$ cat src/rtl/time_set_ctrl.sv
// Time-setting controller: captures the live time on MODE, edits hour then minute in BCD with INC,
// and pulses the counter preset enables for one cycle. The edit is aborted after an idle timeout.
module time_set_ctrl #(
    parameter int TIMEOUT_CYC = 10_000_000,
    parameter int BLINK_DIV   = 25_000_000
) (
    input  logic       clk,
    input  logic       CR,
    input  logic       btn_mode,
    input  logic       btn_inc,
    input  logic [7:0] cur_hour,
    input  logic [7:0] cur_min,
    output logic [7:0] pre_hour,
    output logic [7:0] pre_min,
    output logic       PE_hour,
    output logic       PE_min,
    output logic       run_en,
    output logic       blink_h,
    output logic       blink_m
);

    localparam int TW = $clog2(TIMEOUT_CYC);
    localparam int BW = $clog2(BLINK_DIV + 1);
    localparam logic [TW-1:0] TMO_LAST = TW'(TIMEOUT_CYC - 1);
    localparam logic [BW-1:0] BLK_LAST = BW'(BLINK_DIV - 1);

    typedef enum logic [1:0] {
        ST_RUN,
        ST_SET_H,
        ST_SET_M,
        ST_LOAD
    } state_t;

    state_t        state_q,     state_d;
    logic          btn_mode_q;
    logic          btn_inc_q;
    logic [7:0]    pre_hour_q,  pre_hour_d;
    logic [7:0]    pre_min_q,   pre_min_d;
    logic [TW-1:0] tmo_q,       tmo_d;
    logic [BW-1:0] blink_cnt_q, blink_cnt_d;
    logic          phase_q,     phase_d;
    logic          pe_q,        pe_d;
    logic          run_en_q,    run_en_d;
    logic          blink_h_q,   blink_h_d;
    logic          blink_m_q,   blink_m_d;

    logic rise_mode;
    logic rise_inc;

    assign rise_mode = btn_mode & ~btn_mode_q;
    assign rise_inc  = btn_inc  & ~btn_inc_q;

    function automatic logic bcd_valid(input logic [7:0] v, input logic [7:0] top);
        return (v[7:4] <= 4'd9) && (v[3:0] <= 4'd9) && (v <= top);
    endfunction

    // Values are always valid BCD here, so a plain byte compare detects the wrap point.
    function automatic logic [7:0] bcd_inc(input logic [7:0] v, input logic [7:0] top);
        if (v == top) begin
            return 8'h00;
        end
        if (v[3:0] == 4'd9) begin
            return {v[7:4] + 4'd1, 4'd0};
        end
        return {v[7:4], v[3:0] + 4'd1};
    endfunction

    always_comb begin
        state_d     = state_q;
        pre_hour_d  = pre_hour_q;
        pre_min_d   = pre_min_q;
        tmo_d       = tmo_q;
        blink_cnt_d = blink_cnt_q;
        phase_d     = phase_q;

        case (state_q)
            ST_RUN: begin
                if (rise_mode) begin
                    state_d    = ST_SET_H;
                    pre_hour_d = bcd_valid(cur_hour, 8'h23) ? cur_hour : 8'h00;
                    pre_min_d  = bcd_valid(cur_min,  8'h59) ? cur_min  : 8'h00;
                    tmo_d      = '0;
                end
            end
            ST_SET_H, ST_SET_M: begin
                if (rise_mode) begin
                    state_d = (state_q == ST_SET_H) ? ST_SET_M : ST_LOAD;
                    tmo_d   = '0;
                end else if (rise_inc) begin
                    if (state_q == ST_SET_H) begin
                        pre_hour_d = bcd_inc(pre_hour_q, 8'h23);
                    end else begin
                        pre_min_d = bcd_inc(pre_min_q, 8'h59);
                    end
                    tmo_d = '0;
                end else if (tmo_q == TMO_LAST) begin
                    state_d = ST_RUN;
                end else begin
                    tmo_d = tmo_q + 1'b1;
                end

                if (blink_cnt_q == BLK_LAST) begin
                    blink_cnt_d = '0;
                    phase_d     = ~phase_q;
                end else begin
                    blink_cnt_d = blink_cnt_q + 1'b1;
                end
            end
            ST_LOAD: begin
                state_d = ST_RUN;
            end
            default: begin
                state_d = ST_RUN;
            end
        endcase

        // Blink phase restarts on every new edit session and is idle outside the edit states.
        if ((state_q == ST_RUN) || (state_d == ST_RUN) || (state_d == ST_LOAD)) begin
            blink_cnt_d = '0;
            phase_d     = 1'b0;
        end

        pe_d      = (state_d == ST_LOAD);
        run_en_d  = (state_d == ST_RUN);
        blink_h_d = phase_d & (state_d == ST_SET_H);
        blink_m_d = phase_d & (state_d == ST_SET_M);
    end

    always_ff @(posedge clk or posedge CR) begin
        if (CR) begin
            state_q     <= ST_RUN;
            btn_mode_q  <= 1'b0;
            btn_inc_q   <= 1'b0;
            pre_hour_q  <= 8'h00;
            pre_min_q   <= 8'h00;
            tmo_q       <= '0;
            blink_cnt_q <= '0;
            phase_q     <= 1'b0;
            pe_q        <= 1'b0;
            run_en_q    <= 1'b1;
            blink_h_q   <= 1'b0;
            blink_m_q   <= 1'b0;
        end else begin
            state_q     <= state_d;
            btn_mode_q  <= btn_mode;
            btn_inc_q   <= btn_inc;
            pre_hour_q  <= pre_hour_d;
            pre_min_q   <= pre_min_d;
            tmo_q       <= tmo_d;
            blink_cnt_q <= blink_cnt_d;
            phase_q     <= phase_d;
            pe_q        <= pe_d;
            run_en_q    <= run_en_d;
            blink_h_q   <= blink_h_d;
            blink_m_q   <= blink_m_d;
        end
    end

    assign pre_hour = pre_hour_q;
    assign pre_min  = pre_min_q;
    assign PE_hour  = pe_q;
    assign PE_min   = pe_q;
    assign run_en   = run_en_q;
    assign blink_h  = blink_h_q;
    assign blink_m  = blink_m_q;

endmodule

$ cat config.mk
export PLATFORM = ihp-sg13g2
export DESIGN_NAME = time_set_ctrl
export DESIGN_NICKNAME = d
export VERILOG_FILES = /design/src/rtl/time_set_ctrl.sv
export SDC_FILE = /design/constraint.sdc
export NUM_CORES = 1
export LEC_CHECK = 0
export ABC_AREA = 1
export BUFFER_PORTS_ARGS = -buffer_cell sg13g2_buf_2
export CAP_MARGIN = 30
export CORE_UTILIZATION = 54
export CTS_BUF_LIST = sg13g2_buf_8
export CTS_CLUSTER_SIZE = 7
export DETAILED_ROUTE_END_ITERATION = 7
export PLACE_DENSITY = 0.83
export SYNTH_ARGS = -nofsm -noshare
export SYNTH_HDL_FRONTEND = slang
export SYNTH_SLANG_ARGS = --single-unit
export TNS_END_PERCENT = 20
$ cat constraint.sdc
create_clock -name clk -period 2 [get_ports clk]
set_input_delay 0.4 -clock clk [delete_from_list [all_inputs] [get_ports clk]]
set_output_delay 0.4 -clock clk [all_outputs]
set_load 0.01 [all_outputs]
Word-level counts from Yosys, hierarchy flattened

Cells that the tools add are included.

Memories kept: 0
Bits in read-only memories: 0
Register bits after elaboration: 74
Bits in latches: 0
Input port bits: 20
RAM bits: 0
Word-level logic and storage cells: 128
Output and inout bits: 21

Multiplexer cells: 59
Magnitude comparators: 6
$add $sub $neg: 6
Bitwise operators: 7
Div/mod/pow operators: 0
Shift operators: 0
Equal/unequal tests: 20
$mul: 0
Reduce and logical (&&, ||, !) cells: 16

Operators with widths:

| cell                                                            | number |
|---|---|
| 2-to-1 mux 8 bit                                                | 18 |
| 2-to-1 mux 24 bit                                               | 4 |
| 2-to-1 mux 25 bit                                               | 3 |
| case mux 24 bit (2 select lines)                                | 1 |
| case mux 8 bit (2 select lines)                                 | 2 |
| 2-to-1 mux 1 bit                                                | 26 |
| adder 25 x 1 -> 25 bit (second input constant)                  | 1 |
| == test 25 bit (second input constant)                          | 1 |
| adder 24 x 1 -> 24 bit (second input constant)                  | 1 |
| == test 24 bit (second input constant)                          | 1 |
| adder 4 x 1 -> 4 bit (second input constant)                    | 4 |
| less-or-equal comparator 4 bit (second input constant)          | 4 |
| AND reduction 6 bit                                             | 2 |
| inequality test 2 bit (second input constant)                   | 5 |
| AND reduction 5 bit                                             | 2 |
| == test 2 bit (second input constant)                           | 4 |
| == test 4 bit (second input constant)                           | 2 |
| == test 8 x 6 -> 1 bit (second input constant)                  | 1 |
| == test 8 x 7 -> 1 bit (second input constant)                  | 1 |
| less-or-equal comparator 8 x 6 -> 1 bit (second input constant) | 1 |
| less-or-equal comparator 8 x 7 -> 1 bit (second input constant) | 1 |
| 2-to-1 mux 2 bit                                                | 4 |
| inequality test 3 bit (second input constant)                   | 2 |
| case mux 2 bit (3 select lines)                                 | 1 |
| other kinds (10)                                                | 22 |

Depth between registers and ports, before layout

Gate-level depths: netlist (run 1).

Depth in word-level cells: 17
Gate-level depth with buffers: 17
Depth with buffers taken out: 17

Worst setup path before layout (run 1)

No wires, ideal clock.

Path kind: reg-to-reg
Start point: register blink_cnt_q[0]
End point: register blink_cnt_q[24]
Data required time: 1.881 ns
Arrival time: 1.588 ns
Path buffers: 0
Clock period less this slack: 1.706 ns
Library setup time: 0.119 ns
Path slack: 0.294 ns
Stages on the path, launching flop included: 12
Cell sequence: dfrbpq_1 -> nand2_2 -> nor3_2 -> nand4_1 -> nor3_2 -> nand4_1 -> nor3_2 -> nand4_1 -> nor3_2 -> nand2_2 -> nand2b_2 -> nor2b_2

Longest elaborated chain between the ends: 4
Elaborated cells between the ends (all ways): 5
Classes of those cells: 1 x add/sub; 1 x eq/ne; 3 x mux

Ends and longest elaborated chain:

| what                                                     | line     | text |
|---|---|---|
| start, declared                                          | 40       | `logic [BW-1:0] blink_cnt_q, blink_cnt_d;` |
| start signal, assigned                                   | 150      | `blink_cnt_q <= blink_cnt_d;` |
| adder 25 x 1 -> 25 bit or == test 25 bit (tied branches) | 106, 102 |  |
| 2-to-1 mux 25 bit (*)                                    | 102      | `if (blink_cnt_q == BLK_LAST) begin` |
| 2-to-1 mux 25 bit (*)                                    | 76       | `case (state_q)` |
| 2-to-1 mux 25 bit (*)                                    | 118      | `if ((state_q == ST_RUN) \|\| (state_d == ST_RUN) \|\| (state_d == ST_LOAD)) begin` |
| named net blink_cnt_d[24]                                | 40       |  |

The timed path passes the listed nets; every way through them passes the cells marked *. The select of a mux whose other input is x is not followed.
A chain may end at the register's enable or synchronous reset.

Worst setup path in the final report (run 1)

Start point: register blink_cnt_q[0]
End point: register blink_cnt_q[21]

The elaborated chain is that of the path after synthesis.

==> flow_summary.json, run 1 <==
{
  "crit_chain": "nand2_2 > nor3_2 > nand4_1 > nor3_2 > nand4_1 > nor3_2 > nand4_1 > buf_1 > nor3_2 > nand2_2 > nand2_2 > nor2b_2",
  "nets": 582,
  "instances_no_fill": 566,
  "grt_pass1_wl_mm": 20.6,
  "syn_nets": 487,
  "fin_crit_sh_pct": 92.1,
  "syn2layout_area_growth_pct": 15.9,
  "wl_metal4_um": 733,
  "final_area_um2": 7950,
  "start_util_pct": 55.7,
  "dp.cells": 532,
  "ir_worst_vdd_mv": 9.99,
  "core_um2": 12300,
  "cts.clk_slew.worst_paths_ps": 30,
  "p_seq_share_pct": 54.1,
  "critPathBufInv": 1,
  "startpoint_type": "flip-flop",
  "cts_tree": "built",
  "drt_iter0_drc": 265,
  "critPathMaxFanout": 4,
  "n_antenna_cell": 0,
  "die_height_um": 148,
  "synth_compound_gate_area_share_pct": 10.9,
  "dp.final_hpwl_mm": 9.54,
  "p_leak_nw": 315,
  "die-width_um": 148,
  "syn-cell-area_um2": 6860,
  "switchingPower_mw": 1.17,
  "yosys_most_used_dff": "dfrbpq_1",
  "grt_util_all_layers_pct": 8.14,
  "holdWs_ps": 271,
  "clkLatencyLatePin_ps": 220,
  "slew_viol_final": 0,
  "drive_gt1_share_pct": 14.5,
  "mostFrequentLayoutCells": "89 x inv_1, 72 x dfrbpq_1, 54 x nand2_1",
  "finalHoldViolCount": 0,
  "synth_comb_area_leader": "simple AND/OR/NAND/NOR gates",
  "maxSlewHeadroom_pct": 88.8,
  "cp_top_family": "simple AND/OR/NAND/NOR gates",
  "portBuffers": 40,
  "fin_crit_ps": 1840,
  "synth_area_per_cell_um2": 14.7,
  "routed_via_density": 6.33,
  "rsz0062_at_grt": "yes",
  "synth_seq_cells": 74,
  "nWellTaps": 0,
  "drc_errors": 0,
  "grt_pass1_vias": 3367,
  "drv_fanout": 1,
  "synth_simple_gate_area_share_pct": 27.9,
  "setup_viol": 0,
  "synth.top_cell.area_share_pct": 52.8,
  "synth_top_area_cell": "dfrbpq_1",
  "swShare_pct": 26.4,
  "fin_util_pct": 64.6,
  "skew_ps": 4.00,
  "num_rows": 29,
  "maxCapViolCount": 0,
  "gp_congestion": 0.448,
  "drt-total-wl_mm": 12.7,
  "power.internal_mw": 3.27,
  "critPathRequiredTime_ps": 2100,
  "cpPeakStageDelay_ps": 210,
  "cts_sinks": 74,
  "dr.pass1.iters": 5,
  "antenna_found_initial": 0,
  "power_frac_comb_pct": 22.9,
  "final_antenna_net_count": 0,
  "cts_made_buffers": 17,
  "violations": "max-fanout violations",
  "reg2reg_slack_ps": 160,
  "netlist_top_cells_area": "dfrbpq_1 53%, inv_1 6.6%, nand2_1 5.9%",
  "yosys-mux-area-fraction_pct": 0,
  "hold_path.class": "in2reg",
  "htree_levels": 4,
  "status": "complete, but fails checks",
  "final_common_cell": "inv_1",
  "max_freq_mhz": 543,
  "grt-ovfl-total": 0,
  "clockPowerShare_pct": 23.0,
  "synthXorXnorAreaFrac_pct": 1.27,
  "syn_inst": 467,
  "ctsHoldBuffers": 0,
  "crit_top_cell": "nor3_2",
  "cp_slowest_cell": "nand4_1",
  "crit_type": "reg2reg",
  "synth_seq_area_share_pct": 52.8,
  "worst_pin_slew_ps": 280,
  "fillers": 610,
  "wl_metal2_mm": 6.82,
  "worstSetupEndpointType": "flip-flop",
  "power.density_nw_per_um2": 558,
  "vias": 3585,
  "finalSetupTns_ps": 0,
  "place_area_um2": 7410,
  "clock-root-buffer": "buf_8",
  "dr_wl_metal3_mm": 5.10,
  "grt_max_degree": 17,
  "fp.dieArea_um2": 21800,
  "wl_per_cell_um": 22.4,
  "clk_path_buf_depth": 2,
  "ioPinCount": 41,
  "crit_arrival_ps": 1950,
  "ys_warn_count": 1,
  "synth.distinct_cells": 25
}
[area by class of cell]
cell class | instances | area [um^2] | area share, %
clock buffer | 17 | 401 | 5.04
inverter | 83 | 452 | 5.68
timing repair buffer | 81 | 664 | 8.35
clock inverter | 6 | 32.7 | 0.411
sequential | 74 | 3630 | 45.6
multi-input combinational | 305 | 2770 | 34.9
[power groups by stage]
stage	combinational (mW)	sequential, mW	clock [mW]
after floorplan	0.589	2.43	0
after global placement	0.952	2.41	0
after detailed placement	0.989	2.42	0
final	1.01	2.40	1.02
after CTS	1.01	2.40	1.03
after global routing	1.13	2.42	1.10
[per-layer routing]
layer   share of wire, %  vias up  global-route usage, %
Metal5              0.31        -                      0
Metal4               5.8        5                 0.0423
Metal3                40      165                   11.9
Metal2                54     1617                   21.7
Metal1                 -     1798                      -
[through the flow]
| stage | power [mW] | setup WS (ps) |
|---|---|---|
| after floorplan | 3.02 | 104 |
| after global placement | 3.36 | 194 |
| after detailed placement | 3.41 | 8.39 |
| after CTS | 4.44 | 25.9 |
| after global routing | 4.65 | -20.4 |
| final | 4.44 | 157 |
[flip-flops by register name, summed over array words and instances, names as in the netlist, 2 cells and up]
register	count
pre_hour	8
blink_cnt_q	25
tmo_q	24
state_q	2
pre_min	8
[synth_stat cells, types with 7 or more instances]
cell       n
a21oi_1   26
a22oi_1   10
dfrbpq_1  74
inv_1     83
nand2_1   56
nand3_1   28
nand4_1   10
nor2_1    56
nor2b_1    8
nor3_1    32
nor4_1     7
o21ai_1   34
[path summary, 6_finish.rpt]
check | startpoint | depth (start not counted) | to
worst max register to register | blink_cnt_q[0]$_DFF_PP0_ | 12 | blink_cnt_q[21]$_DFF_PP0_
min in group asynchronous | CR | 2 | state_q[1]$_DFF_PP0_
worst min-delay path | btn_inc | 1 | btn_inc_q$_DFF_PP0_
max in group asynchronous | CR | 4 | btn_mode_q$_DFF_PP0_
worst max-delay path | blink_cnt_q[0]$_DFF_PP0_ | 12 | blink_cnt_q[21]$_DFF_PP0_
worst min register to register | blink_cnt_q[0]$_DFF_PP0_ | 1 | blink_cnt_q[0]$_DFF_PP0_
[logic make-up after synthesis]
logic type,after synthesis
AO/OA/AOI/OAI,77
XOR/XNOR,6
buffers and inverters,88
flip-flops,74
AND/OR/NAND/NOR,222
[repair_timing]
item | in CTS | in global routing
pin swaps | 2 | 10
setup buffers | 1 | 10
resized for setup | 0 | 8
endpoints found under the setup margin | 1 | 11
Note: power is estimated with default switching activity, not from simulation.
==> run 2, diff against run 1 <==
--- a/config.mk
+++ b/config.mk
@@ -8,11 +8,11 @@
 export ABC_AREA = 1
 export BUFFER_PORTS_ARGS = -buffer_cell sg13g2_buf_2
 export CAP_MARGIN = 30
-export CORE_UTILIZATION = 54
+export CORE_UTILIZATION = 23
 export CTS_BUF_LIST = sg13g2_buf_8
 export CTS_CLUSTER_SIZE = 7
 export DETAILED_ROUTE_END_ITERATION = 7
-export PLACE_DENSITY = 0.83
+export PLACE_DENSITY = 0.43
 export SYNTH_ARGS = -nofsm -noshare
 export SYNTH_HDL_FRONTEND = slang
 export SYNTH_SLANG_ARGS = --single-unit
==> run 2 against run 1 <==
  * Non-clock buffer count unchanged
  * The flow still finishes with violations (max-fanout violations)
  * Clock skew fell by 0.87 ps
  * Global-route usage down 4.1 points
  * Core utilization shrank 38 points
  * Fmax is 1.5% higher
  * Setup slack gained 28 ps
==> flow_summary.json, run 2 (synthesized netlist as in run 1, its figures left out) <==
{
  "grt_util_all_layers_pct": 4.05,
  "antenna_found_initial": 0,
  "final_common_cell": "inv_1",
  "power.density_nw_per_um2": 559,
  "worst_pin_slew_ps": 281,
  "max_freq_mhz": 551,
  "worstHoldStart": "btn_mode",
  "critPathRequiredTime_ps": 2110,
  "grt_pass1_wl_mm": 20.5,
  "grt-ovfl-total": 0,
  "grt_max_degree": 17,
  "largest_reg_flops": 25,
  "finalHoldViolCount": 0,
  "core_um2": 29300,
  "slew_viol_final": 0,
  "cts_tree": "built",
  "status": "complete, but fails checks",
  "ioPinCount": 41,
  "p_leak_nw": 1360,
  "violations": "max-fanout violations",
  "nWellTaps": 0,
  "wl_metal2_mm": 6.55,
  "dp.cells": 537,
  "drv_fanout": 1,
  "vias": 3347,
  "cts_made_buffers": 17,
  "num_rows": 45,
  "swShare_pct": 26.2,
  "worstSetupEndpointType": "flip-flop",
  "fin_crit_sh_pct": 90.7,
  "switchingPower_mw": 1.16,
  "power.total_mw": 4.44,
  "setup_viol": 0,
  "dp.final_hpwl_mm": 9.87,
  "cts_sinks": 74,
  "clock-root-buffer": "buf_8",
  "startpoint_type": "flip-flop",
  "portBuffers": 40,
  "dr.pass1.iters": 4,
  "instances_no_fill": 566,
  "cpPeakStageDelay_ps": 210,
  "top_register": "blink_cnt_q",
  "drive_gt1_share_pct": 14.0,
  "hold_path.class": "in2reg",
  "drc_errors": 0,
  "cts.clk_slew.worst_paths_ps": 30,
  "die_height_um": 208,
  "skew_ps": 3.13,
  "clk_path_buf_depth": 2,
  "wl_metal4_um": 67,
  "maxCapViolCount": 0,
  "cp_slowest_cell": "dfrbpq_1",
  "cp-startpoint": "tmo_q[1]$_DFFE_PP0P_",
  "grt_pass1_vias": 3460,
  "crit_arrival_ps": 1920,
  "clockPowerShare_pct": 23.2,
  "n_antenna_cell": 0,
  "dr_wl_metal3_mm": 6.05,
  "clkLatencyLatePin_ps": 230,
  "power.internal_mw": 3.27,
  "rsz0062_at_grt": "yes",
  "mostFrequentLayoutCells": "89 x inv_1, 73 x dfrbpq_1, 55 x nor2_1",
  "critPathBufInv": 2,
  "cp_top_family": "simple AND/OR/NAND/NOR gates",
  "final_antenna_net_count": 0,
  "fp.dieArea_um2": 43200,
  "wl_per_cell_um": 22.4,
  "ctsHoldBuffers": 0,
  "r2r_start": "tmo_q[1]$_DFFE_PP0P_",
  "crit_type": "reg2reg",
  "critPathMaxFanout": 4,
  "fin_crit_ps": 1810,
  "gp_congestion": 0.440,
  "power_frac_comb_pct": 22.6,
  "drt_iter0_drc": 95,
  "top_regs": "blink_cnt_q: 25 flops, tmo_q: 24 flops",
  "crit_chain": "nand3_1 > nor2_2 > nand3_1 > nor2_2 > nand2_2 > nor2_1 > inv_1 > nor2_2 > nand2_1 > inv_1 > nand3_1 > nor2_2 > nand3_1 > nor3_1 > nor2_1 > a21oi_1",
  "routed_via_density": 5.91,
  "ir_worst_vdd_mv": 8.47,
  "drt-total-wl_mm": 12.7,
  "syn2layout_area_growth_pct": 15.7,
  "start_util_pct": 23.4,
  "p_seq_share_pct": 54.2,
  "htree_levels": 4,
  "nets": 582,
  "maxSlewHeadroom_pct": 88.8,
  "die-width_um": 208
}
## run 2: worst reg2reg max path: stages (launching register included)
cell and delay (ps):
dfrbpq_1 210, nand3_1 140, nor2_2 90, nand3_1 140, nor2_2 90, nand2_2 70
nor2_1 60, inv_1 80, nor2_2 80, nand2_1 100, inv_1 60, nand3_1 150
nor2_2 120, nand3_1 110, nor3_1 100, nor2_1 50, a21oi_1 60
## run 2: timing repair
action | 4_1_cts | 5_1_grt
endpoints found under the setup margin | 0 | 10
resized for setup | 0 | 4
setup buffers | 0 | 6
## run 2: area by class of cell
cell class	count	area (um^2)
Fill cell	2039	21400
Sequential cell	74	3630
Multi-Input combinational cell	305	2760
Timing Repair Buffer	81	666
Inverter	83	452
Clock buffer	17	401
Clock inverter	6	32.7
## run 2: metrics by stage
step	area [um^2]	utilization, %	setup WS [ps]	TNS [ps]	hold slack, ps
2_1_floorplan	6860	-	104	0	259
3_3_place_gp	7450	25.4	167	0	271
3_5_place_dp	7450	25.4	100	0	278
4_1_cts	7880	26.9	75.0	0	263
5_1_grt	7940	27.1	-22.0	-22.0	254
6_report	7940	27.1	185	0	273
## run 2: worst paths after layout
path / slack [ps] / endpoint / cells past startpoint
setup reg to reg: 190 / tmo_q[18]$_DFFE_PP0P_ / 16
min in group asynchronous: 640 / blink_cnt_q[13]$_DFF_PP0_ / 3
hold reg to reg: 280 / blink_cnt_q[0]$_DFF_PP0_ / 1
max in group asynchronous: 970 / blink_h$_DFF_PP0_ / 5
setup / recovery: 190 / tmo_q[18]$_DFFE_PP0P_ / 16
hold / removal: 270 / btn_mode_q$_DFF_PP0_ / 1
## run 2: routing by layer
metal   global-route usage, %  vias to the layer above  share of wire [%]
Metal5                      0                        -                  0
Metal4                      0                        0               0.53
Metal3                   7.00                       24                 48
Metal2                   9.41                     1530                 52
Metal1                      -                     1793                  -
## run 2: power by group through the flow
stage,registers (mW),logic (mW),clock network [mW]
after floorplan,2.43,0.589,0
after global placement,2.42,1.02,0
after detailed placement,2.42,1.02,0
after CTS,2.40,1.03,1.06
after global routing,2.42,1.15,1.12
final,2.40,1.00,1.03
==> run 3, diff against run 2 <==
--- a/config.mk
+++ b/config.mk
@@ -12,7 +12,7 @@
 export CTS_BUF_LIST = sg13g2_buf_8
 export CTS_CLUSTER_SIZE = 7
 export DETAILED_ROUTE_END_ITERATION = 7
-export PLACE_DENSITY = 0.43
+export PLACE_DENSITY = 0.42
 export SYNTH_ARGS = -nofsm -noshare
 export SYNTH_HDL_FRONTEND = slang
 export SYNTH_SLANG_ARGS = --single-unit
==> constraint.sdc (replaced) <==
create_clock -name clk -period 1.7 [get_ports clk]
set_input_delay 0.34 -clock clk [delete_from_list [all_inputs] [get_ports clk]]
set_output_delay 0.34 -clock clk [all_outputs]
set_load 0.01 [all_outputs]
==> run 3 against run 2 <==
  * The flow still finishes with violations (max-fanout violations)
  * Sequential share of layout area is 1.3 points lower
  * Critical path depth is 4 lower
  * Register-to-register slack got worse by 90 ps
  * Die area unchanged
  * Via count increased by 1.1%
  * Final cell count up 3.5%
  * Largest power group unchanged
  * Highest routed layer is now Metal5
==> flow_summary.json, run 3 (synthesized netlist as in run 1, its figures left out) <==
{
  "finalSetupTns_ps": 0,
  "endpoint": "blink_cnt_q[24]$_DFF_PP0_",
  "switchingPower_mw": 1.40,
  "ir_worst_vdd_mv": 8.44,
  "nWellTaps": 0,
  "power.total_mw": 5.28,
  "num_rows": 45,
  "power.density_nw_per_um2": 646,
  "fp.dieArea_um2": 43200,
  "power_frac_comb_pct": 23.4,
  "drive_gt1_share_pct": 17.4,
  "cts_tree": "built",
  "grt_util_all_layers_pct": 4.17,
  "grt_max_degree": 17,
  "portBuffers": 40,
  "status": "complete, but fails checks",
  "core_um2": 29300,
  "grt_pass1_vias": 3519,
  "top_regs": "blink_cnt_q: 25 flops, tmo_q: 24 flops",
  "hold_path.class": "in2reg",
  "fillers": 2047,
  "routed_via_density": 5.77,
  "clockPowerShare_pct": 23.2,
  "start_util_pct": 23.4,
  "drt_iter0_drc": 118,
  "r2r_start": "blink_cnt_q[0]$_DFF_PP0_",
  "maxCapViolCount": 0,
  "antenna_found_initial": 0,
  "gp_congestion": 0.441,
  "reg2reg_to": "blink_cnt_q[24]$_DFF_PP0_",
  "final_common_cell": "inv_1",
  "skew_ps": 3.27,
  "clock-root-buffer": "buf_8",
  "clk_path_buf_depth": 2,
  "final_antenna_net_count": 0,
  "die-width_um": 208,
  "grt-ovfl-total": 0,
  "largest_reg_flops": 25,
  "crit_type": "reg2reg",
  "rsz0062_at_grt": "yes",
  "slew_viol_final": 0,
  "ioPinCount": 41,
  "nets": 602,
  "cts_sinks": 74,
  "power.internal_mw": 3.88,
  "setup_viol": 0,
  "startpoint_type": "flip-flop",
  "vias": 3383,
  "critPathRequiredTime_ps": 1810,
  "drt-total-wl_mm": 12.9,
  "max_freq_mhz": 624,
  "dr.pass1.iters": 4,
  "htree_levels": 4,
  "worst_pin_slew_ps": 241,
  "fin_util_pct": 27.9,
  "rr_worst_depth": 12,
  "drc_errors": 0,
  "worstSetupEndpointType": "flip-flop",
  "fin_crit_sh_pct": 94.2,
  "drv_fanout": 1,
  "wl_per_cell_um": 22.1,
  "dp.final_hpwl_mm": 9.99,
  "holdWs_ps": 209,
  "clkLatencyLatePin_ps": 230,
  "crit_arrival_ps": 1710,
  "cts_made_buffers": 17,
  "finalHoldViolCount": 0,
  "critPathMaxFanout": 4,
  "die_height_um": 208,
  "multiInputGateArea_um2": 2830,
  "fin_crit_ps": 1600,
  "grt_pass1_wl_mm": 20.9,
  "reg2reg_slack_ps": 100,
  "maxSlewHeadroom_pct": 90.4,
  "p_leak_nw": 1340,
  "n_antenna_cell": 0,
  "syn2layout_area_growth_pct": 19.1,
  "cp-startpoint": "blink_cnt_q[0]$_DFF_PP0_",
  "p_seq_share_pct": 53.4,
  "cts.clk_slew.worst_paths_ps": 30,
  "top_register": "blink_cnt_q",
  "violations": "max-fanout violations",
  "regArea_um2": 3630,
  "mostFrequentLayoutCells": "86 x inv_1, 73 x dfrbpq_1, 52 x nand2_1",
  "swShare_pct": 26.5
}
[run 3: cell types whose count changed in the layout (fill, tap and decap cells not counted), moves of 3 or more]
| cell | change |
|---|---|
| inv_2 | +3 |
| nor2_1 | -6 |
| inv_1 | -3 |
| nor2_2 | +6 |
| buf_2 | +7 |
| buf_1 | +12 |
[run 3: timing repair]
action,4_1_cts,5_1_grt
cloned,0,0
pin swaps,0,5
gates resized for setup,1,20
setup buffers,0,2
hold buffers,0,0
setup endpoints to repair,16,32
[run 3: power by group through the flow]
stage | clock network, mW | registers [mW] | logic (mW)
after detailed placement | 0 | 2.84 | 1.24
after global routing | 1.33 | 2.84 | 1.42
after global placement | 0 | 2.84 | 1.24
final | 1.22 | 2.82 | 1.24
after floorplan | 0 | 2.85 | 0.693
after CTS | 1.26 | 2.82 | 1.25
[run 3: per-stage QoR]
stage | cell area, um^2 | worst slack, ps | std cells
after floorplan | 6860 | -6.49 | 467
after global placement | 7640 | -80.1 | 561
after detailed placement | 7640 | -50.4 | 561
after CTS | 8080 | 35.3 | 584
after global routing | 8170 | -87.3 | 586
final | 8170 | 98.3 | 586
[run 3: how the worst min path moves through the flow]
stage                              from                        to  slack, ps  depth (start not counted)
6_report                       btn_mode      btn_mode_q$_DFF_PP0_        210                          1
3_5_place_dp   blink_cnt_q[0]$_DFF_PP0_  blink_cnt_q[0]$_DFF_PP0_        280                          1
2_1_floorplan  blink_cnt_q[0]$_DFF_PP0_  blink_cnt_q[0]$_DFF_PP0_        260                          1
3_3_place_gp   blink_cnt_q[0]$_DFF_PP0_  blink_cnt_q[0]$_DFF_PP0_        280                          1
4_1_cts                        btn_mode      btn_mode_q$_DFF_PP0_        190                          1
5_1_grt                        btn_mode      btn_mode_q$_DFF_PP0_        180                          1
[run 3: layout make-up]
class                      count  share of cell area (%)
clock inverter                 6                   0.400
timing repair buffer         101                    10.2
clock buffer                  17                    4.91
multi-input combinational    305                    34.6
sequential                    74                    44.4
inverter                      83                    5.59
[run 3: per-layer routing]
layer	global-route usage [%]	routed length [um]	part of all wire, %	up-vias
Metal1	-	-	-	1841
Metal2	9.52	6640	51	1514
Metal3	7.35	6170	48	26
Metal4	0	89	0.69	2
Metal5	0	16	0.12	-
[run 3: worst max-delay path, cell delays in order, from the launching register on]
cell      delay, ps
dfrbpq_2        200
nand2_2          70
nor3_2           90
nand4_1         160
nor3_2          110
nand4_1         160
nor3_2          120
nand4_1         110
buf_4           110
nor3_2          130
nand2_2          80
nand2b_2         40
nor2b_2          90
